**src/rtl/e203_nice_arb_pkg.sv**
```systemverilog
// Shared types and constants for the two-master NICE arbiter.
// The optional E203_NICE_ARB_FIXED_PRIO_EN build makes master 0 win every contention.
package e203_nice_arb_pkg;

    localparam int NICE_XLEN              = 32;
    localparam int NICE_ARB_DEFAULT_DEPTH = 4;

    typedef logic [0:0] nice_mid_t;

    localparam nice_mid_t MID_M0 = 1'b0;
    localparam nice_mid_t MID_M1 = 1'b1;

    typedef struct packed {
        logic [NICE_XLEN-1:0] instr;
        logic [NICE_XLEN-1:0] rs1;
        logic [NICE_XLEN-1:0] rs2;
    } nice_req_t;

    function automatic nice_mid_t other_mid(input nice_mid_t mid);
        return ~mid;
    endfunction

endpackage

```
**src/rtl/e203_nice_arb_idfifo.sv**
```systemverilog
// In-order tracking FIFO holding the master ID of each accepted request.
// Pointers carry an extra MSB so full and empty are told apart without a counter.
module e203_nice_arb_idfifo #(
    parameter int  DEPTH = 4,
    parameter type T     = logic,
    localparam int AW    = $clog2(DEPTH)
) (
    input  logic        clk,
    input  logic        rst,
    input  logic        push,
    input  T            push_data,
    input  logic        pop,
    output T            head,
    output logic        full,
    output logic        empty,
    output logic [AW:0] count
);

    localparam logic [AW:0] PTR_ONE = {{AW{1'b0}}, 1'b1};

    logic [AW:0] wr_ptr;
    logic [AW:0] rd_ptr;
    T            mem [DEPTH];

    always_ff @(posedge clk) begin
        if (rst) begin
            wr_ptr <= '0;
            rd_ptr <= '0;
        end else begin
            if (push && !full)
                wr_ptr <= wr_ptr + PTR_ONE;
            if (pop && !empty)
                rd_ptr <= rd_ptr + PTR_ONE;
        end
    end

    // Storage needs no reset: entries are only read between a push and its pop.
    always_ff @(posedge clk) begin
        if (push && !full)
            mem[wr_ptr[AW-1:0]] <= push_data;
    end

    assign empty = (wr_ptr == rd_ptr);
    assign full  = (wr_ptr[AW] != rd_ptr[AW]) && (wr_ptr[AW-1:0] == rd_ptr[AW-1:0]);
    assign count = wr_ptr - rd_ptr;
    assign head  = mem[rd_ptr[AW-1:0]];

endmodule

```
**src/rtl/e203_nice_arb.sv**
```systemverilog
// Shares one NICE coprocessor port between two masters and steers responses back in order.
// Define E203_NICE_ARB_FIXED_PRIO_EN for fixed master-0 priority instead of round-robin.
module e203_nice_arb
    import e203_nice_arb_pkg::*;
#(
    parameter int  OSTD_DEPTH = NICE_ARB_DEFAULT_DEPTH,
    localparam int CW         = $clog2(OSTD_DEPTH) + 1
) (
    input  logic                 clk,
    input  logic                 rst,

    input  logic                 m0_req_valid,
    output logic                 m0_req_ready,
    input  logic [NICE_XLEN-1:0] m0_req_instr,
    input  logic [NICE_XLEN-1:0] m0_req_rs1,
    input  logic [NICE_XLEN-1:0] m0_req_rs2,
    output logic                 m0_rsp_valid,
    input  logic                 m0_rsp_ready,

    input  logic                 m1_req_valid,
    output logic                 m1_req_ready,
    input  logic [NICE_XLEN-1:0] m1_req_instr,
    input  logic [NICE_XLEN-1:0] m1_req_rs1,
    input  logic [NICE_XLEN-1:0] m1_req_rs2,
    output logic                 m1_rsp_valid,
    input  logic                 m1_rsp_ready,

    output logic [NICE_XLEN-1:0] m_rsp_dat,
    output logic                 m_rsp_err,

    output logic                 nice_req_valid,
    input  logic                 nice_req_ready,
    output logic [NICE_XLEN-1:0] nice_req_instr,
    output logic [NICE_XLEN-1:0] nice_req_rs1,
    output logic [NICE_XLEN-1:0] nice_req_rs2,

    input  logic                 nice_rsp_multicyc_valid,
    output logic                 nice_rsp_multicyc_ready,
    input  logic [NICE_XLEN-1:0] nice_rsp_multicyc_dat,
    input  logic                 nice_rsp_multicyc_err,

    output logic [CW-1:0]        ostd_cnt,
    output logic                 rsp_orphan
);

    nice_req_t m0_req;
    nice_req_t m1_req;
    nice_req_t sel_req;

    nice_mid_t grant;
    nice_mid_t contend_pick;
    nice_mid_t lock_id;
    nice_mid_t head;
    logic      lock_vld;
    logic      sel_valid;
    logic      accept;
    logic      pop;
    logic      full;
    logic      empty;
    logic      rsp_sel_ready;

    assign m0_req = '{instr: m0_req_instr, rs1: m0_req_rs1, rs2: m0_req_rs2};
    assign m1_req = '{instr: m1_req_instr, rs1: m1_req_rs1, rs2: m1_req_rs2};

`ifdef E203_NICE_ARB_FIXED_PRIO_EN
    assign contend_pick = MID_M0;
`else
    nice_mid_t rr_ptr;

    always_ff @(posedge clk) begin
        if (rst)
            rr_ptr <= MID_M0;
        else if (accept)
            rr_ptr <= other_mid(grant);
    end

    assign contend_pick = rr_ptr;
`endif

    always_comb begin
        grant = MID_M0;
        if (lock_vld)
            grant = lock_id;
        else if (m0_req_valid && m1_req_valid)
            grant = contend_pick;
        else if (m1_req_valid)
            grant = MID_M1;
    end

    assign sel_valid = (grant == MID_M1) ? m1_req_valid : m0_req_valid;
    assign sel_req   = (grant == MID_M1) ? m1_req : m0_req;

    // Full is the registered occupancy, so a same-cycle pop cannot make room for a push.
    assign nice_req_valid = !rst && !full && sel_valid;
    assign nice_req_instr = sel_req.instr;
    assign nice_req_rs1   = sel_req.rs1;
    assign nice_req_rs2   = sel_req.rs2;
    assign accept         = nice_req_valid && nice_req_ready;

    assign m0_req_ready = !rst && sel_valid && (grant == MID_M0) && nice_req_ready && !full;
    assign m1_req_ready = !rst && sel_valid && (grant == MID_M1) && nice_req_ready && !full;

    // A presented-but-unaccepted request pins the grant; a master that withdraws releases it.
    always_ff @(posedge clk) begin
        if (rst) begin
            lock_vld <= 1'b0;
            lock_id  <= MID_M0;
        end else if (accept || !sel_valid) begin
            lock_vld <= 1'b0;
        end else if (nice_req_valid) begin
            lock_vld <= 1'b1;
            lock_id  <= grant;
        end
    end

    e203_nice_arb_idfifo #(
        .DEPTH (OSTD_DEPTH),
        .T     (nice_mid_t)
    ) u_idfifo (
        .clk       (clk),
        .rst       (rst),
        .push      (accept),
        .push_data (grant),
        .pop       (pop),
        .head      (head),
        .full      (full),
        .empty     (empty),
        .count     (ostd_cnt)
    );

    assign rsp_sel_ready           = (head == MID_M1) ? m1_rsp_ready : m0_rsp_ready;
    assign nice_rsp_multicyc_ready = !rst && !empty && rsp_sel_ready;
    assign pop                     = nice_rsp_multicyc_valid && nice_rsp_multicyc_ready;

    assign m0_rsp_valid = !rst && nice_rsp_multicyc_valid && !empty && (head == MID_M0);
    assign m1_rsp_valid = !rst && nice_rsp_multicyc_valid && !empty && (head == MID_M1);
    assign m_rsp_dat    = nice_rsp_multicyc_dat;
    assign m_rsp_err    = nice_rsp_multicyc_err;

    always_ff @(posedge clk) begin
        if (rst)
            rsp_orphan <= 1'b0;
        else if (nice_rsp_multicyc_valid && empty)
            rsp_orphan <= 1'b1;
    end

endmodule

```
**config.mk**
```make
export PLATFORM = ihp-sg13g2
export DESIGN_NAME = e203_nice_arb
export DESIGN_NICKNAME = d
export VERILOG_FILES = /design/src/rtl/e203_nice_arb_pkg.sv /design/src/rtl/e203_nice_arb_idfifo.sv /design/src/rtl/e203_nice_arb.sv
export SDC_FILE = /design/constraint.sdc
export NUM_CORES = 1
export LEC_CHECK = 0
export BUFFER_PORTS_ARGS = -buffer_cell sg13g2_buf_2
export CORE_MARGIN = 30
export CORE_UTILIZATION = 34
export DETAILED_ROUTE_END_ITERATION = 8
export PLACE_DENSITY = 0.95
export SLEW_MARGIN = 40
export SYNTH_ARGS = -nofsm -noshare
export SYNTH_HDL_FRONTEND = slang
export SYNTH_SLANG_ARGS = --single-unit
```
**constraint.sdc**
```tcl
create_clock -name clk -period 3.1 [get_ports clk]
set_input_delay 0.775 -clock clk [delete_from_list [all_inputs] [get_ports clk]]
set_output_delay 0.775 -clock clk [all_outputs]
set_load 0.02 [all_outputs]
```
**ihp-sg13g2_excerpts/config.mk**
```make
# Excerpt of ihp-sg13g2/config.mk
# A value set with ?= is a default, which the design's own settings replace.
export DONT_USE_CELLS += \
sg13g2_lgcp_1 \
sg13g2_sighold \
sg13g2_slgcp_1 \
sg13g2_dfrbp_2
export CORE_MARGIN ?= 17.5
export PLACE_DENSITY ?= 0.65
export MIN_ROUTING_LAYER    ?= Metal2
export MAX_ROUTING_LAYER    ?= Metal5
```
**ihp-sg13g2_excerpts/tech.lef**
```lef
# Excerpt of ihp-sg13g2/lef/sg13g2_tech.lef
LAYER Metal1
  TYPE ROUTING ;
  DIRECTION HORIZONTAL ;
  PITCH 0.42 ;
  WIDTH 0.16 ;
END Metal1
LAYER Metal2
  TYPE ROUTING ;
  DIRECTION VERTICAL ;
  PITCH 0.48 ;
  WIDTH 0.20 ;
END Metal2
LAYER Metal3
  TYPE ROUTING ;
  DIRECTION HORIZONTAL ;
  PITCH 0.42 ;
  WIDTH 0.20 ;
END Metal3
LAYER Metal4
  TYPE ROUTING ;
  DIRECTION VERTICAL ;
  PITCH 0.48 ;
  WIDTH 0.20 ;
END Metal4
LAYER Metal5
  TYPE ROUTING ;
  DIRECTION HORIZONTAL ;
  PITCH 0.42 ;
  WIDTH 0.20 ;
END Metal5
# Excerpt of ihp-sg13g2/lef/sg13g2_stdcell.lef
SITE CoreSite
  CLASS CORE ;
  SIZE 0.48 BY 3.78 ;
END CoreSite
```
**ihp-sg13g2_excerpts/setRC.tcl**
```tcl
# Excerpt of ihp-sg13g2/setRC.tcl
# Resistance in kohm and capacitance in pF, per um of wire. Final timing uses extracted values instead.
set_layer_rc -layer Metal2 -resistance 2.53519E-03 -capacitance 1.69121E-04
set_layer_rc -layer Metal3 -resistance 1.54329E-03 -capacitance 1.82832E-04
set_layer_rc -layer Metal4 -resistance 6.31424E-04 -capacitance 1.66454E-04
set_layer_rc -layer Metal5 -resistance 6.84051E-04 -capacitance 8.57431E-05
set_wire_rc -signal -resistance 2.07259E-03 -capacitance 1.73072E-04
set_wire_rc -clock -resistance 2.48603E-03 -capacitance 1.44812E-04
```
**ihp-sg13g2_excerpts/cells.lib**
```liberty
/* Excerpt of the cell library that the flow read, with its values unchanged. Cells: for some kinds
   of gate, the type with the most instances after synthesis (run 1). It also covers part of the
   worst setup path after synthesis (run 1). Delay tables are given for some arcs of that path, cut
   to the rows and columns near its slews and loads. Of an arc's conditions, only those that set its
   delay on the path are kept. Further tables are examples, with their first few index points only.
   Other cells, attributes and tables are omitted. */
/* ihp-sg13g2/lib/sg13g2_stdcell_typ_1p20V_25C.lib */
library (sg13g2_stdcell_typ_1p20V_25C) {
  delay_model : table_lookup;
  capacitive_load_unit (1,pf);
  leakage_power_unit : "1pW";
  time_unit : "1ns";
  voltage_unit : "1V";
  nom_temperature : 25;
  nom_voltage : 1.2;
  operating_conditions (sg13g2_stdcell_typ_1p20V_25C) {
    process : 1;
    temperature : 25;
    voltage : 1.2;
  }
  power_lut_template (POWER_7x7ds1) {
    variable_1 : input_transition_time;
    variable_2 : total_output_net_capacitance;
  }
  lu_table_template (TIMING_DELAY_7x7ds1) {
    variable_1 : input_net_transition;
    variable_2 : total_output_net_capacitance;
  }
  cell (sg13g2_buf_1) {
    area : 7.2576;
    cell_leakage_power : 110.317;
    pin (X) {
      direction : "output";
      function : "A";
      timing () {
        related_pin : "A";
        timing_sense : positive_unate;
        timing_type : combinational;
        cell_rise (TIMING_DELAY_7x7ds1) {
          index_1 ("0.0186, 0.0966");
          index_2 ("0.001, 0.0234, 0.039");
          values ( \
            "0.0497009, 0.115315, 0.158891", \
            "0.0829743, 0.149228, 0.192875" \
          );
        }
      }
    }
    pin (A) {
      direction : "input";
      capacitance : 0.00226339;
    }
  }
  cell (sg13g2_buf_2) {
    area : 9.072;
    pin (X) {
      direction : "output";
      function : "A";
      timing () {
        related_pin : "A";
        timing_sense : positive_unate;
        timing_type : combinational;
        cell_rise (TIMING_DELAY_7x7ds1) {
          index_1 ("0.0186, 0.0966");
          index_2 ("0.001, 0.0468, 0.078, 0.1296");
          values ( \
            "0.0560683, 0.126202, 0.169967, 0.241918", \
            "0.0935084, 0.164723, 0.20844, 0.280341" \
          );
        }
      }
    }
    pin (A) {
      direction : "input";
      capacitance : 0.00261926;
    }
  }
  cell (sg13g2_dfrbpq_1) {
    area : 48.9888;
    cell_leakage_power : 510.516;
    pin (Q) {
      direction : "output";
      function : "IQ";
    }
    pin (CLK) {
      direction : "input";
      capacitance : 0.00276968;
    }
    pin (D) {
      direction : "input";
      capacitance : 0.00141962;
    }
    pin (RESET_B) {
      direction : "input";
      capacitance : 0.00508666;
    }
    ff (IQ,IQN) {
      clear : "RESET_B'";
      clocked_on : "CLK";
      next_state : "D";
    }
  }
  cell (sg13g2_inv_1) {
    area : 5.4432;
    pin (Y) {
      direction : "output";
      function : "!(A)";
      timing () {
        related_pin : "A";
        timing_sense : negative_unate;
        timing_type : combinational;
        cell_rise (TIMING_DELAY_7x7ds1) {
          index_1 ("0.0186, 0.0966");
          index_2 ("0.001, 0.0234");
          values ( \
            "0.0205647, 0.0848969", \
            "0.0398334, 0.127379" \
          );
        }
      }
    }
    pin (A) {
      direction : "input";
      capacitance : 0.00286745;
    }
  }
  cell (sg13g2_mux2_1) {
    area : 18.144;
    cell_leakage_power : 246.339;
    pin (X) {
      direction : "output";
      function : "(!S*A0)+(S*A1)";
      timing () {
        related_pin : "S";
        timing_sense : negative_unate;
        timing_type : combinational;
        when : "(A0 * !A1)";
        cell_fall (TIMING_DELAY_7x7ds1) {
          index_1 ("0.0966, 0.174");
          index_2 ("0.001, 0.0234");
          values ( \
            "0.171992, 0.237997", \
            "0.193266, 0.259153" \
          );
        }
      }
      internal_power () {
        related_pin : "S";
        rise_power (POWER_7x7ds1) {
          index_1 ("0.0186, 0.0966, 0.174");
          index_2 ("0.001, 0.0234");
          values ( \
            "0.00907677, 0.00945737", \
            "0.00898543, 0.00934673", \
            "0.00895423, 0.00924473" \
          );
        }
      }
    }
    pin (A0) {
      direction : "input";
      capacitance : 0.00278055;
    }
    pin (A1) {
      direction : "input";
      capacitance : 0.00288461;
    }
    pin (S) {
      direction : "input";
      capacitance : 0.00505031;
    }
  }
  cell (sg13g2_nor2_1) {
    area : 7.2576;
    cell_leakage_power : 82.9235;
    pin (Y) {
      direction : "output";
      function : "!(A+B)";
    }
    pin (A) {
      direction : "input";
      capacitance : 0.00304068;
    }
    pin (B) {
      direction : "input";
      capacitance : 0.00291906;
    }
  }
  cell (sg13g2_o21ai_1) {
    area : 9.072;
    pin (Y) {
      direction : "output";
      function : "!((A1+A2)*B1)";
      timing () {
        related_pin : "A2";
        timing_sense : negative_unate;
        timing_type : combinational;
        cell_rise (TIMING_DELAY_7x7ds1) {
          index_1 ("0.0186, 0.0966");
          index_2 ("0.001, 0.0234");
          values ( \
            "0.0584838, 0.216364", \
            "0.0878974, 0.251992" \
          );
        }
        cell_fall (TIMING_DELAY_7x7ds1) {
          index_1 ("0.0186, 0.0966");
          index_2 ("0.001, 0.0234");
          values ( \
            "0.0393224, 0.133673", \
            "0.0625656, 0.168741" \
          );
        }
      }
    }
    pin (A1) {
      direction : "input";
      capacitance : 0.00337155;
    }
    pin (A2) {
      direction : "input";
      capacitance : 0.0033406;
    }
    pin (B1) {
      direction : "input";
      capacitance : 0.00320963;
    }
  }
}
```
Yosys cells after proc, flatten, opt, wreduce, memory -nomap -nowiden
Memory sizes are Yosys's and may differ from the RTL's. A register that Yosys moved wholly into a read port is not among the register bits.
Index checks and enable logic that the tools add are counted.
{"block": "classes", "add_sub_neg": 3, "n_eq_ne": 3, "muxes": 10, "bitwise_logic": 3, "reduce_logical": 29}
{"op": "96-bit 2-to-1 mux", "n": 1}
{"op": "1-bit logical AND", "n": 22}
{"op": "1-bit 2-to-1 mux", "n": 7}
{"op": "3-bit by 1-bit adder with 3-bit output (second input constant)", "n": 2}
{"op": "1-bit zero test", "n": 4}
{"op": "2-bit 2-to-1 mux", "n": 2}
{"op": "3-bit equality test", "n": 1}
{"op": "1-bit inverter", "n": 3}
{"op": "3-bit subtractor", "n": 1}
{"op": "2-bit equality test", "n": 1}
{"op": "2-bit AND reduction", "n": 1}
{"op": "2-bit OR reduction", "n": 1}
{"op": "1-bit logical OR", "n": 1}
{"op": "1-bit != test", "n": 1}
{"block": "word_totals", "regBits": 10, "ramBits": 4, "in_bits": 233, "out_inout_bits": 139, "wordCells": 55, "mem_count": 1}
{"memory": "u_idfifo.mem", "words": 4, "word_bits": 1, "read_ports": 1, "rd_ports_with_merged_regs": 1, "write_ports": 1, "line_no": "e203_nice_arb_idfifo.sv:23", "text": "T mem [DEPTH];"}

Logic depth before layout (Yosys ltp)
Gate-level depths: netlist (run 1).
{"block": "logic_depth", "word_depth": 9, "ltp_mapped": 7, "mapped_depth_nobuf": 5}

Cells and area by module
A second synthesis (run 1) with hierarchy kept.
{"block": "hier_totals", "cells_unflattened": 240, "area_unflattened_um2": 3891.9}
{"mod": "e203_nice_arb", "instances": 1, "cells_each": 181, "area_each_um2": 2750.6, "seq_area_each_um2": 196.0}
{"mod": "e203_nice_arb_idfifo", "instances": 1, "cells_each": 59, "area_each_um2": 1141.3, "seq_area_each_um2": 587.9}

Worst setup path before layout (run 1)
No wires, ideal clock.
{"block": "synth_path", "path_kind": "input port to output port", "start": "input port m0_req_valid", "end": "output port nice_req_instr[0]", "t_arrival_ns": 1.539, "required_time_ns": 2.325, "path_slack_ns": 0.786, "cell_stages": 7, "path_buffers": 3, "cell_sequence": "inv_1 o21ai_1 o21ai_1 buf_1 buf_2 buf_2 mux2_1"}
{"block": "synth_between", "elab_chain_cells": 4}
{"element": "start: declaration", "line_no": "e203_nice_arb.sv:12", "text": "input logic m0_req_valid,"}
{"element": "1-bit logical AND", "line_no": "e203_nice_arb.sv:84", "text": "else if (m0_req_valid && m1_req_valid)"}
{"element": "1-bit 2-to-1 mux", "line_no": "e203_nice_arb.sv:84"}
{"element": "1-bit 2-to-1 mux", "line_no": "e203_nice_arb.sv:82", "text": "if (lock_vld)"}
{"element": "96-bit 2-to-1 mux", "line_no": "e203_nice_arb.sv:91", "text": "assign sel_req = (grant == MID_M1) ? m1_req : m0_req;"}
{"element": "end: declaration", "line_no": "e203_nice_arb.sv:33", "text": "output logic [NICE_XLEN-1:0] nice_req_instr,"}
Every way passes these cells.

Final worst setup path (run 1)
{"block": "layout_path", "start": "input port m0_req_valid", "end": "output port nice_req_rs1[28]"}
{"block": "layout_between", "elab_chain_cells": 4}
{"element": "1-bit logical AND", "line_no": "e203_nice_arb.sv:84"}
{"element": "1-bit 2-to-1 mux", "line_no": "e203_nice_arb.sv:84"}
{"element": "1-bit 2-to-1 mux", "line_no": "e203_nice_arb.sv:82"}
{"element": "96-bit 2-to-1 mux", "line_no": "e203_nice_arb.sv:91"}
{"element": "end: declaration", "line_no": "e203_nice_arb.sv:34", "text": "output logic [NICE_XLEN-1:0] nice_req_rs1,"}
Every way passes these cells.

Use of the excerpt's cells after synthesis (run 1)
{"cell_type": "mux2_1", "n": 102, "area_um2": 1850.7}
{"cell_type": "buf_1", "n": 38, "area_um2": 275.8}
{"cell_type": "dfrbpq_1", "n": 16, "area_um2": 783.8}
{"cell_type": "nor2_1", "n": 13, "area_um2": 94.3}
{"cell_type": "buf_2", "n": 8, "area_um2": 72.6}
{"cell_type": "inv_1", "n": 6, "area_um2": 32.7}
{"cell_type": "o21ai_1", "n": 4, "area_um2": 36.3}
{"cell_type": "other types (17)", "n": 48, "area_um2": 557.0}
{"cell_type": "total", "n": 235, "area_um2": 3703.2}

Worst setup path after synthesis (run 1), arc by arc
No wires, ideal clock.
{"block": "synth_launch", "path_kind": "input port to output port", "port_arrival_ns": 0.7750}
{"cell_type": "inv_1", "pins": "A to Y", "edges": "fall to rise", "in_slew_ns": 0.0000, "fanout": 2, "output_load_pF": 0.0065, "arc_delay_ns": 0.0304, "out_arrival_ns": 0.8054}
{"cell_type": "o21ai_1", "pins": "A2 to Y", "edges": "rise to fall", "in_slew_ns": 0.0308, "fanout": 1, "output_load_pF": 0.0032, "arc_delay_ns": 0.0522, "out_arrival_ns": 0.8576}
{"cell_type": "o21ai_1", "pins": "A2 to Y", "edges": "fall to rise", "in_slew_ns": 0.0409, "fanout": 1, "output_load_pF": 0.0023, "arc_delay_ns": 0.0761, "out_arrival_ns": 0.9337}
{"cell_type": "buf_1", "pins": "A to X", "edges": "rise to rise", "in_slew_ns": 0.0630, "fanout": 4, "output_load_pF": 0.0095, "arc_delay_ns": 0.0938, "out_arrival_ns": 1.0275}
{"cell_type": "buf_2", "pins": "A to X", "edges": "rise to rise", "in_slew_ns": 0.0500, "fanout": 10, "output_load_pF": 0.0318, "arc_delay_ns": 0.1186, "out_arrival_ns": 1.1462}
{"cell_type": "buf_2", "pins": "A to X", "edges": "rise to rise", "in_slew_ns": 0.0756, "fanout": 10, "output_load_pF": 0.0510, "arc_delay_ns": 0.1602, "out_arrival_ns": 1.3064}
{"cell_type": "mux2_1", "pins": "S to X", "edges": "rise to fall", "in_slew_ns": 0.1128, "fanout": 1, "output_load_pF": 0.0200, "arc_delay_ns": 0.2324, "out_arrival_ns": 1.5388}
{"block": "synth_capture", "t_arrival_ns": 1.5388, "required_time_ns": 2.3250, "path_slack_ns": 0.7862}

==> reports/metrics.cfg, run 1 <==
[die]
fp.coreArea_um2 = 10600
nWellTaps = 0
floorplan.die.width_um = 164
core.rowCount = 27
design.die.area_um2 = 27000
initial_core_util_pct = 35.0
die_height_um = 164
ios = 372

[power_and_ir_drop]
power_uw = 883
irDropWorstVdd_mv = 1.23
power.leakage_uw = 0.309
power.density_nw_per_um2 = 136

[timing]
worst_slew_margin_rel_pct = 90.3
final.setup.tns_ps = 0
fin_crit_sh_pct = 89.0
finClkSkew_ps = 2.49
hold_viol_final = 0
fmax_mhz = 363
max_fanout_violation_count = 0
setup_viol = 0
final_period_minus_worst_setup_slack_ps = 2760
tightest_slew_ps = 244
number_of_max_slew_violations_in_the_final_report = 0
rsz0062_at_grt = no

[layout]
post-route-cell-area_um2 = 6490
drive_above_1_share_pct = 59.1
finalNetCount = 770
area_growth_pct = 75.2
n_antenna_cell = 0

[synthesis]
post_synthesis_cell_area_um2 = 3700
syn-instance-count = 235
yosysTopAreaCell = sg13g2_mux2_1
synth_warnings = 1
synthDistinctLibCells = 24
synth_top_area_share_pct = 50.0
synth_area_per_cell_um2 = 15.8
sequential_fraction_of_the_synthesis_area_pct = 21.2
ys_seq_elements = 16
synth_top_cells_by_area = sg13g2_mux2_1, sg13g2_dfrbpq_1, sg13g2_buf_1, sg13g2_nor2_1, sg13g2_buf_2

[clock_network]
cts_num_sinks = 16
worstSkewPairLatency_ps = 180
clkSlewWorstSetupHoldPaths_ps = 40
cts-root-to-sink-buffers = 2
clockRootBuffer = sg13g2_buf_4
number_of_setup_buffers_added_after_cts = 0
cts_htree_levels = 2
tritoncts.num_buffers = 5
cts_hold_buf = 0
post_cts_resize_count = 0
tritoncts = done

[grt]
vias_in_the_first_global_route = 2995
grt-ovfl-total = 0
groute.usage.overall_pct = 11.4
wire_length_of_the_first_global_routing_pass_um = 30300
grt_antenna_before_repair = 0
grt_max_degree = 9

[worst_setup_path]
crit_path_max_fanout = 8
path_class = input pin to output port
kind_of_start_point_of_the_critical_path = input pin
critical_path_required_ps = 2320
critPathArrivalTime_ps = 1980
end_kind = output port

[place]
place.port_buffers = 305
place.gp.congestion = 0.653
placedInstanceArea_um2 = 6410
dpl.hpwl_um = 22500

[outcome]
status = complete, no violations

[drt]
routed-via-count = 2942
antenna_left = 0
wl_metal4_um = 1210
wl_metal2_um = 12400
dr_wl_metal3_um = 9850
dr.pass1.iters = 4
remaining_drc_errors = 0
route.detailed.wl_per_inst_um = 44.8
via_density_per_instance = 5.50
drt_wl_total_um = 23900
detailedRoute.firstIterationViolations = 181

[run]
drv.max_cap_violation_count = 0

[worst_hold_path]
type_of_the_worst_min_delay_path = flip-flop to flip-flop

[power breakdown]
| part | internal [µW] | total [µW] | switching (µW) |
|---|---|---|---|
| clock | 58.9 | 104 | 44.5 |
| sequential | 302 | 311 | 8.73 |
| combinational | 244 | 469 | 224 |
[worst paths after layout]
| path | start | to | slack (ps) | cells past startpoint |
|---|---|---|---|---|
| max | m0_req_valid | nice_req_rs1[28] | 340 | 9 |
| min | rsp_orphan$_SDFFE_PP0P_ | rsp_orphan$_SDFFE_PP0P_ | 290 | 2 |
| max reg2reg | u_idfifo.wr_ptr[0]$_SDFFE_PP0P_ | u_idfifo.mem[1]$_DFFE_PP_ | 1750 | 6 |
| min reg2reg | rsp_orphan$_SDFFE_PP0P_ | rsp_orphan$_SDFFE_PP0P_ | 290 | 2 |
[layout by cell type, fill, tap and decap left out]
cell type	count
sg13g2_a21oi_1	5
sg13g2_and2_1	2
sg13g2_and3_1	3
sg13g2_buf_1	17
sg13g2_buf_2	308
sg13g2_buf_4	5
sg13g2_buf_8	3
sg13g2_dfrbpq_1	16
sg13g2_inv_1	6
sg13g2_mux2_1	102
sg13g2_mux4_1	1
sg13g2_nand2_1	4
sg13g2_nand2b_1	2
sg13g2_nand3_1	5
sg13g2_nand3b_1	2
sg13g2_nand4_1	3
sg13g2_nor2_1	13
sg13g2_nor2b_1	4
sg13g2_nor3_1	3
sg13g2_o21ai_1	4
sg13g2_or3_1	1
sg13g2_tiehi	16
sg13g2_xnor2_1	5
sg13g2_xor2_1	5
[stage by stage]
stage / hold WS (ps) / std cells / util [%] / worst slack (ps)
4_1_cts: 291 / 535 / 61.3 / 328
3_5_place_dp: 281 / 530 / 60.6 / 337
2_1_floorplan: 284 / 250 / - / 786
3_3_place_gp: 271 / 530 / 60.6 / 399
6_report: 286 / 535 / 61.3 / 342
5_1_grt: 311 / 535 / 61.3 / 240
[cells by family (layout without fill, tap and decap cells)]
group | Yosys count | count (layout) | synth area share [%]
other | 1 | 16 | 0.196
buffers and inverters | 54 | 339 | 11.3
AOI/OAI and AO/OA | 9 | 9 | 2.20
and+or+nand+nor | 42 | 42 | 10.2
muxes | 103 | 103 | 51.0
DFF | 16 | 16 | 21.2
xor gates and xnor gates | 10 | 10 | 3.92
[cells in the mapped netlist]
cell and instances:
sg13g2_xor2_1 5, sg13g2_inv_1 6, sg13g2_and2_1 2, sg13g2_a21oi_1 5, sg13g2_nand3b_1 2, sg13g2_buf_4 1
sg13g2_or3_1 1, sg13g2_tiehi 1, sg13g2_mux2_1 102, sg13g2_nor2_1 13, sg13g2_o21ai_1 4, sg13g2_nand3_1 5
sg13g2_buf_1 38, sg13g2_nand4_1 3, sg13g2_mux4_1 1, sg13g2_nor3_1 3, sg13g2_nand2_1 4, sg13g2_buf_8 1
sg13g2_nor2b_1 4, sg13g2_and3_1 3, sg13g2_nand2b_1 2, sg13g2_buf_2 8, sg13g2_xnor2_1 5, sg13g2_dfrbpq_1 16
[metal layers]
layer   GRT usage [%]  share of wire, %  up-vias
Metal2           28.6                52     1418
Metal4           2.14               5.0       22
Metal1              -                 -     1389
Metal5          0.810               1.9        -
Metal3           15.7                41      113
[worst max-delay path: stages]
cell and delay (ps):
sg13g2_buf_2 60, sg13g2_inv_1 40, sg13g2_o21ai_1 60, sg13g2_o21ai_1 220
sg13g2_buf_8 140, sg13g2_buf_2 120, sg13g2_buf_1 230, sg13g2_mux2_1 230
sg13g2_buf_2 110
[cell type report]
type                       instances  area (µm²)
clock buffer                       5        72.6
fill                             569        4100
inverter                           6        32.7
multi-input combinational        164        2490
sequential                        16         784
tie                               16         116
timing repair buffer             328        2990
No activity file was read; power rests on OpenSTA's default activity.
==> run 2: changes to the inputs <==
Settings changed: CORE_UTILIZATION 34 to 35, CTS_BUF_LIST set to sg13g2_buf_2.
==> reports/metrics.cfg, run 2 (same netlist as run 1, synthesis figures left out) <==
[outcome]
status = complete, no violations

[drt]
route.detailed.wl_per_inst_um = 42.7  ; -4.7%
via_density_per_instance = 5.30  ; -3.7%
dr.pass1.iters = 4  ; unchanged
remaining_drc_errors = 0  ; unchanged
detailedRoute.firstIterationViolations = 171  ; -5.5%
routed-via-count = 2845  ; -3.3%
antenna_left = 0  ; unchanged
drt_wl_total_um = 22900  ; -4.3%

[clock_network]
worstSkewPairLatency_ps = 180  ; about the same
cts_htree_levels = 2  ; unchanged
tritoncts = done
clockRootBuffer = sg13g2_buf_2
cts_num_sinks = 16  ; unchanged
tritoncts.num_buffers = 5  ; unchanged
clkSlewWorstSetupHoldPaths_ps = 40  ; about the same
number_of_setup_buffers_added_after_cts = 0  ; unchanged
cts_hold_buf = 0  ; unchanged
post_cts_resize_count = 0  ; unchanged
cts-root-to-sink-buffers = 2  ; unchanged

[timing]
max_fanout_violation_count = 0  ; unchanged
setup_viol = 0  ; unchanged
final.setup.tns_ps = 0  ; unchanged
number_of_max_slew_violations_in_the_final_report = 0  ; unchanged
hold_viol_final = 0  ; unchanged
fin_crit_sh_pct = 86.3  ; -2.7 points
finClkSkew_ps = 2.91  ; +0.420 ps
final_period_minus_worst_setup_slack_ps = 2670  ; -83.5 ps
rsz0062_at_grt = no
worst_slew_margin_rel_pct = 90.8  ; +0.57 points
fmax_mhz = 374  ; +3.1%
tightest_slew_ps = 230  ; -14.2 ps

[worst_setup_path]
critical-path-slowest-cell = sg13g2_buf_1
cp_cell_sequence = buf_2 -> inv_1 -> o21ai_1 -> o21ai_1 -> buf_2 -> buf_1 -> buf_1 -> mux2_1 -> buf_2
crit_path_max_incr_delay_ps = 250  ; +20 ps
regToRegSetupSlack_ps = 1740  ; about the same
critPathArrivalTime_ps = 1900  ; -80 ps
timing.critical_path.max_delay_family = buffers and inverters
critical_path_required_ps = 2320  ; about the same
crit_path_max_fanout = 8  ; unchanged
end_kind = output port
path_class = input pin to output port
origin_of_the_worst_setup_path = m0_req_valid
rr_worst_depth = 6  ; unchanged
timing.critical_path.mode_cell = sg13g2_buf_2
rr_startpoint = u_idfifo.wr_ptr[0]$_SDFFE_PP0P_
kind_of_start_point_of_the_critical_path = input pin
cp_num_buf_inv = 6  ; unchanged
worstSetupPathDepth = 9  ; unchanged

[place]
place.port_buffers = 305  ; unchanged
place.gp.congestion = 0.659  ; +0.93%
place.detailed.instances = 532  ; +0.38%
dpl.hpwl_um = 21700  ; -3.7%

[grt]
grt_max_degree = 9  ; unchanged
wire_length_of_the_first_global_routing_pass_um = 29700  ; -1.9%
groute.usage.overall_pct = 11.1  ; -0.30 points
grt_antenna_before_repair = 0  ; unchanged
grt-ovfl-total = 0  ; unchanged
vias_in_the_first_global_route = 2893  ; -3.4%

[die]
initial_core_util_pct = 35.5  ; +0.49 points
floorplan.die.width_um = 163  ; -0.92%
ios = 372  ; unchanged
design.die.area_um2 = 26500  ; -1.8%
fp.coreArea_um2 = 10400  ; -1.4%
die_height_um = 163  ; -0.92%
nWellTaps = 0  ; unchanged
core.rowCount = 27  ; unchanged

[layout]
finalNetCount = 772  ; +0.26%
drive_above_1_share_pct = 58.1  ; -0.96 points
n_antenna_cell = 0  ; unchanged
final_cell_mix = sg13g2_buf_2, sg13g2_mux2_1, sg13g2_buf_1
area_growth_pct = 73.4
post_layout_nonfiller_instances = 537  ; +0.37%
most_frequent_standard_cell_in_the_layout_excluding_fill_and_tap_cells = sg13g2_buf_2

[power_and_ir_drop]
internal-power_uw = 572  ; -5.5%
power.leakage_uw = 0.307  ; -0.56%
power.density_nw_per_um2 = 132  ; -3.2%
switching_share_pct = 32.4  ; +0.93 points
seq_power_share_pct = 36.6  ; +1.4 points
power_uw = 847  ; -4.1%
clockPowerShare_pct = 8.5  ; -3.2 points
netSwitchingPower_uw = 274  ; -1.3%
irDropWorstVdd_mv = 0.965  ; -22%
pwr-share-comb_pct = 54.8  ; +1.8 points

[worst_hold_path]
hold_path_startpoint = rsp_orphan$_SDFFE_PP0P_
type_of_the_worst_min_delay_path = flip-flop to flip-flop
hold_depth = 2  ; unchanged

[run]
drv.max_cap_violation_count = 0  ; unchanged

run 2: layer usage:
metal / vias to the layer above / GRT usage (%) / routed length (µm)
Metal1: 1393 / - / -
Metal5: - / 0.497 / 276
Metal4: 14 / 1.43 / 1040
Metal3: 106 / 16.4 / 9810
Metal2: 1332 / 27.3 / 11800
run 2: tightest hold or removal path: stages, from the launching register on:
cell,delay [ps]
sg13g2_dfrbpq_1,180
sg13g2_a21oi_1,40
sg13g2_nor2_1,30
run 2: cell type report:
type | count | area, µm²
clock buffer | 5 | 45.4
tie | 16 | 116
inverter | 6 | 32.7
fill | 533 | 4010
multi-input combinational | 164 | 2490
sequential | 16 | 784
timing repair buffer | 330 | 2950
run 2: worst paths after layout:
path / endpoint
worst min register to register: rsp_orphan$_SDFFE_PP0P_
worst max register to register: u_idfifo.mem[2]$_DFFE_PP_
worst min-delay path: rsp_orphan$_SDFFE_PP0P_
worst max-delay path: nice_req_rs1[12]
run 2: stage by stage:
stage	hold WS, ps	worst slack (ps)	instance area, µm²	utilization [%]
final	280	426	6420	61.6
after global routing	306	328	6420	61.6
after CTS	285	415	6420	61.6
after detailed placement	273	421	6380	61.1
after global placement	270	454	6380	61.1
after floorplan	284	786	3810	-
run 2: power by group through the flow:
stage / clock network (µW) / registers (µW) / logic, µW
2_1_floorplan: 0 / 311 / 266
3_3_place_gp: 0 / 313 / 447
3_5_place_dp: 0 / 314 / 464
4_1_cts: 75.3 / 310 / 465
5_1_grt: 85.1 / 311 / 491
6_report: 72.3 / 310 / 464
==> run 3: changes to the inputs <==
Settings changed: CORE_UTILIZATION 35 to 36, SYNTH_HIERARCHICAL set to 1.
==> reports/metrics.cfg, run 3 <==
[worst_setup_path]
kind_of_start_point_of_the_critical_path = input pin
regToRegSetupSlack_ps = 1370  ; -370 ps
origin_of_the_worst_setup_path = m0_req_valid
critPathArrivalTime_ps = 1930  ; +30 ps
crit_path_max_fanout = 8  ; unchanged
path_class = input pin to output port
cp_cell_sequence = buf_2 -> inv_1 -> o21ai_1 -> o21ai_1 -> buf_2 -> buf_1 -> mux2_1 -> buf_2
timing.critical_path.max_delay_family = buffers and inverters
worstReg2RegEnd = u_idfifo/mem[0]$_DFFE_PP_
rr_worst_depth = 9  ; +3
crit_path_max_incr_delay_ps = 230  ; -20 ps
critical_path_required_ps = 2320  ; about the same
end_kind = output port
worstSetupPathDepth = 8  ; -1
critical-path-slowest-cell = sg13g2_o21ai_1
cp_num_buf_inv = 5  ; -1
rr_startpoint = u_idfifo/rd_ptr[1]$_SDFFE_PP0P_
timing.critical_path.mode_cell = sg13g2_buf_2

[power_and_ir_drop]
irDropWorstVdd_mv = 1.84  ; +90%
netSwitchingPower_uw = 272  ; -0.86%
seq_power_share_pct = 36.1  ; -0.5 points
internal-power_uw = 552  ; -3.6%
pwr-share-comb_pct = 54.2  ; -0.6 points
switching_share_pct = 33.0  ; +0.62 points
clockPowerShare_pct = 9.7  ; +1.2 points
power.leakage_uw = 0.307  ; about the same
power.density_nw_per_um2 = 127  ; -3.8%

[synthesis]
syn-instance-count = 240  ; +2.1%
synth_top_area_share_pct = 47.6  ; -2.4 points
synth_top_cells_by_area = sg13g2_mux2_1, sg13g2_dfrbpq_1, sg13g2_buf_1, sg13g2_buf_8, sg13g2_a21oi_1
synth_warnings = 4  ; +3
yosysTopAreaCell = sg13g2_mux2_1
synthDistinctLibCells = 29  ; +21%
synthFlopType = sg13g2_dfrbpq_1
netlist_top_cells_count = sg13g2_mux2_1, sg13g2_buf_1, sg13g2_dfrbpq_1, sg13g2_a21oi_1, sg13g2_buf_8
synth_area_per_cell_um2 = 16.2  ; +2.9%
sequential_fraction_of_the_synthesis_area_pct = 20.1  ; -1.0 points
ys_seq_elements = 16  ; unchanged
post_synthesis_cell_area_um2 = 3890  ; +5.1%
yosysMostFrequentCell = sg13g2_mux2_1

[timing]
fmax_mhz = 370  ; -1.0%
setup_viol = 0  ; unchanged
fin_crit_sh_pct = 87.2  ; +0.91 points
tightest_slew_ps = 263  ; +33.3 ps
worst_slew_margin_rel_pct = 89.5  ; -1.3 points
finClkSkew_ps = 7.87  ; +4.96 ps
number_of_max_slew_violations_in_the_final_report = 0  ; unchanged
hold_viol_final = 0  ; unchanged
max_fanout_violation_count = 0  ; unchanged
final_period_minus_worst_setup_slack_ps = 2700  ; +28.2 ps
final_critical_path_setup_slack_ps = 398  ; -28.2 ps
rsz0062_at_grt = no
final.setup.tns_ps = 0  ; unchanged

[layout]
finalNetCount = 777  ; +0.65%
post_layout_nonfiller_instances = 542  ; +0.93%
final_cell_mix = sg13g2_buf_2, sg13g2_mux2_1, sg13g2_buf_1
final_core_util_pct = 61.4  ; -0.17 points
final-seq-area_um2 = 784  ; unchanged
multi_input_comb_area_um2 = 2550  ; +2.5%
area_growth_pct = 66.9
drive_above_1_share_pct = 58.9  ; +0.76 points
num-fill-cells = 570  ; +6.9%
n_antenna_cell = 0  ; unchanged
most_frequent_standard_cell_in_the_layout_excluding_fill_and_tap_cells = sg13g2_buf_2

[clock_network]
cts_hold_buf = 0  ; unchanged
cts_htree_levels = 2  ; unchanged
worstSkewPairLatency_ps = 190  ; about the same
number_of_setup_buffers_added_after_cts = 0  ; unchanged
cts_num_sinks = 16  ; unchanged
tritoncts.num_buffers = 5  ; unchanged
tritoncts = done
clockRootBuffer = sg13g2_buf_2
clkSlewWorstSetupHoldPaths_ps = 50  ; about the same
cts-root-to-sink-buffers = 2  ; unchanged
post_cts_resize_count = 0  ; unchanged

[grt]
grt-ovfl-total = 0  ; unchanged
grt_max_degree = 9  ; unchanged
vias_in_the_first_global_route = 2908  ; +0.52%
groute.usage.overall_pct = 11.2  ; +0.066 points
wire_length_of_the_first_global_routing_pass_um = 29900  ; +0.70%
grt_antenna_before_repair = 0  ; unchanged

[drt]
route.detailed.wl_per_inst_um = 44.4  ; +4.0%
detailedRoute.firstIterationViolations = 172  ; +0.58%
dr.pass1.iters = 5  ; +1
wl_metal2_um = 11700  ; -0.48%
routed-via-count = 2945  ; +3.5%
wl_metal4_um = 456  ; -56%
drt_wl_total_um = 24100  ; +5.0%
remaining_drc_errors = 0  ; unchanged
antenna_left = 0  ; unchanged
via_density_per_instance = 5.43  ; +2.6%
dr_wl_metal3_um = 11800  ; +20%

[worst_hold_path]
min_to = rsp_orphan$_SDFFE_PP0P_
hold_depth = 2  ; unchanged
type_of_the_worst_min_delay_path = flip-flop to flip-flop
hold_path_startpoint = rsp_orphan$_SDFFE_PP0P_

[die]
floorplan.die.width_um = 164  ; +0.68%
design.die.area_um2 = 26900  ; +1.4%
ios = 372  ; unchanged
fp.coreArea_um2 = 10600  ; +1.4%
nWellTaps = 0  ; unchanged
initial_core_util_pct = 36.8  ; +1.3 points
die_height_um = 164  ; +0.68%
core.rowCount = 27  ; unchanged

[place]
place.gp.congestion = 0.717  ; +8.9%
dpl.hpwl_um = 22500  ; +3.7%
place.port_buffers = 305  ; unchanged
place.detailed.instances = 537  ; +0.94%
preCtsSetupSlack_ps = 349  ; -71.5 ps

[outcome]
status = complete, no violations

[run]
drv.max_cap_violation_count = 0  ; unchanged

==> run 3: worst max path at each step <==
stage                        end  slack, ps
4_1_cts         nice_req_rs1[12]        350
3_3_place_gp    nice_req_rs1[12]        450
3_5_place_dp    nice_req_rs1[12]        350
5_1_grt         nice_req_rs1[12]        240
2_1_floorplan  nice_req_instr[0]        900
6_report        nice_req_rs1[12]        400
==> run 3: power by group through the flow <==
stage               registers [µW]  clock network, µW  logic (µW)
CTS                            298               83.7         447
finish                         298               79.9         446
floorplan                      301                  0         262
global route                   298               89.7         469
global placement               301                  0         432
detailed placement             302                  0         445
==> run 3: metal layers <==
metal | up-vias | global-route usage, % | part of all wire [%]
Metal4 | 2 | 0.491 | 1.9
Metal5 | - | 0.186 | 0.39
Metal2 | 1451 | 25.7 | 49
Metal3 | 65 | 18.9 | 49
Metal1 | 1427 | - | -
==> run 3: layout make-up <==
type	instances	share of cell area [%]
tie	16	1.79
sequential	16	12.1
clock buffer	5	0.698
multi-input combinational	169	39.3
inverter	9	0.838
timing repair buffer	327	45.3
==> run 3: through the flow <==
step                total power (µW)  hold slack [ps]  cell area, µm²
floorplan                        563              299            3990
global placement                 734              272            6450
detailed placement               747              302            6450
CTS                              828              315            6500
global route                     856              320            6500
finish                           824              308            6500
==> run 3: logic make-up (layout without fill, tap and decap cells) <==
group / after synthesis / after routing / synth area share, %
AND/OR/NAND/NOR: 41 / 41 / 10.3
buffers and inverters: 53 / 341 / 13.8
AO/OA/AOI/OAI: 19 / 19 / 4.52
XOR/XNOR: 6 / 6 / 2.24
flip-flops: 16 / 16 / 20.1
other: 2 / 16 / 0.373
multiplexers: 103 / 103 / 48.5
==> run 3: tightest hold or removal path, cell delays in order, from the launching register on <==
cell and delay [ps]:
sg13g2_dfrbpq_1 190, sg13g2_a21oi_1 50, sg13g2_nor2_1 40
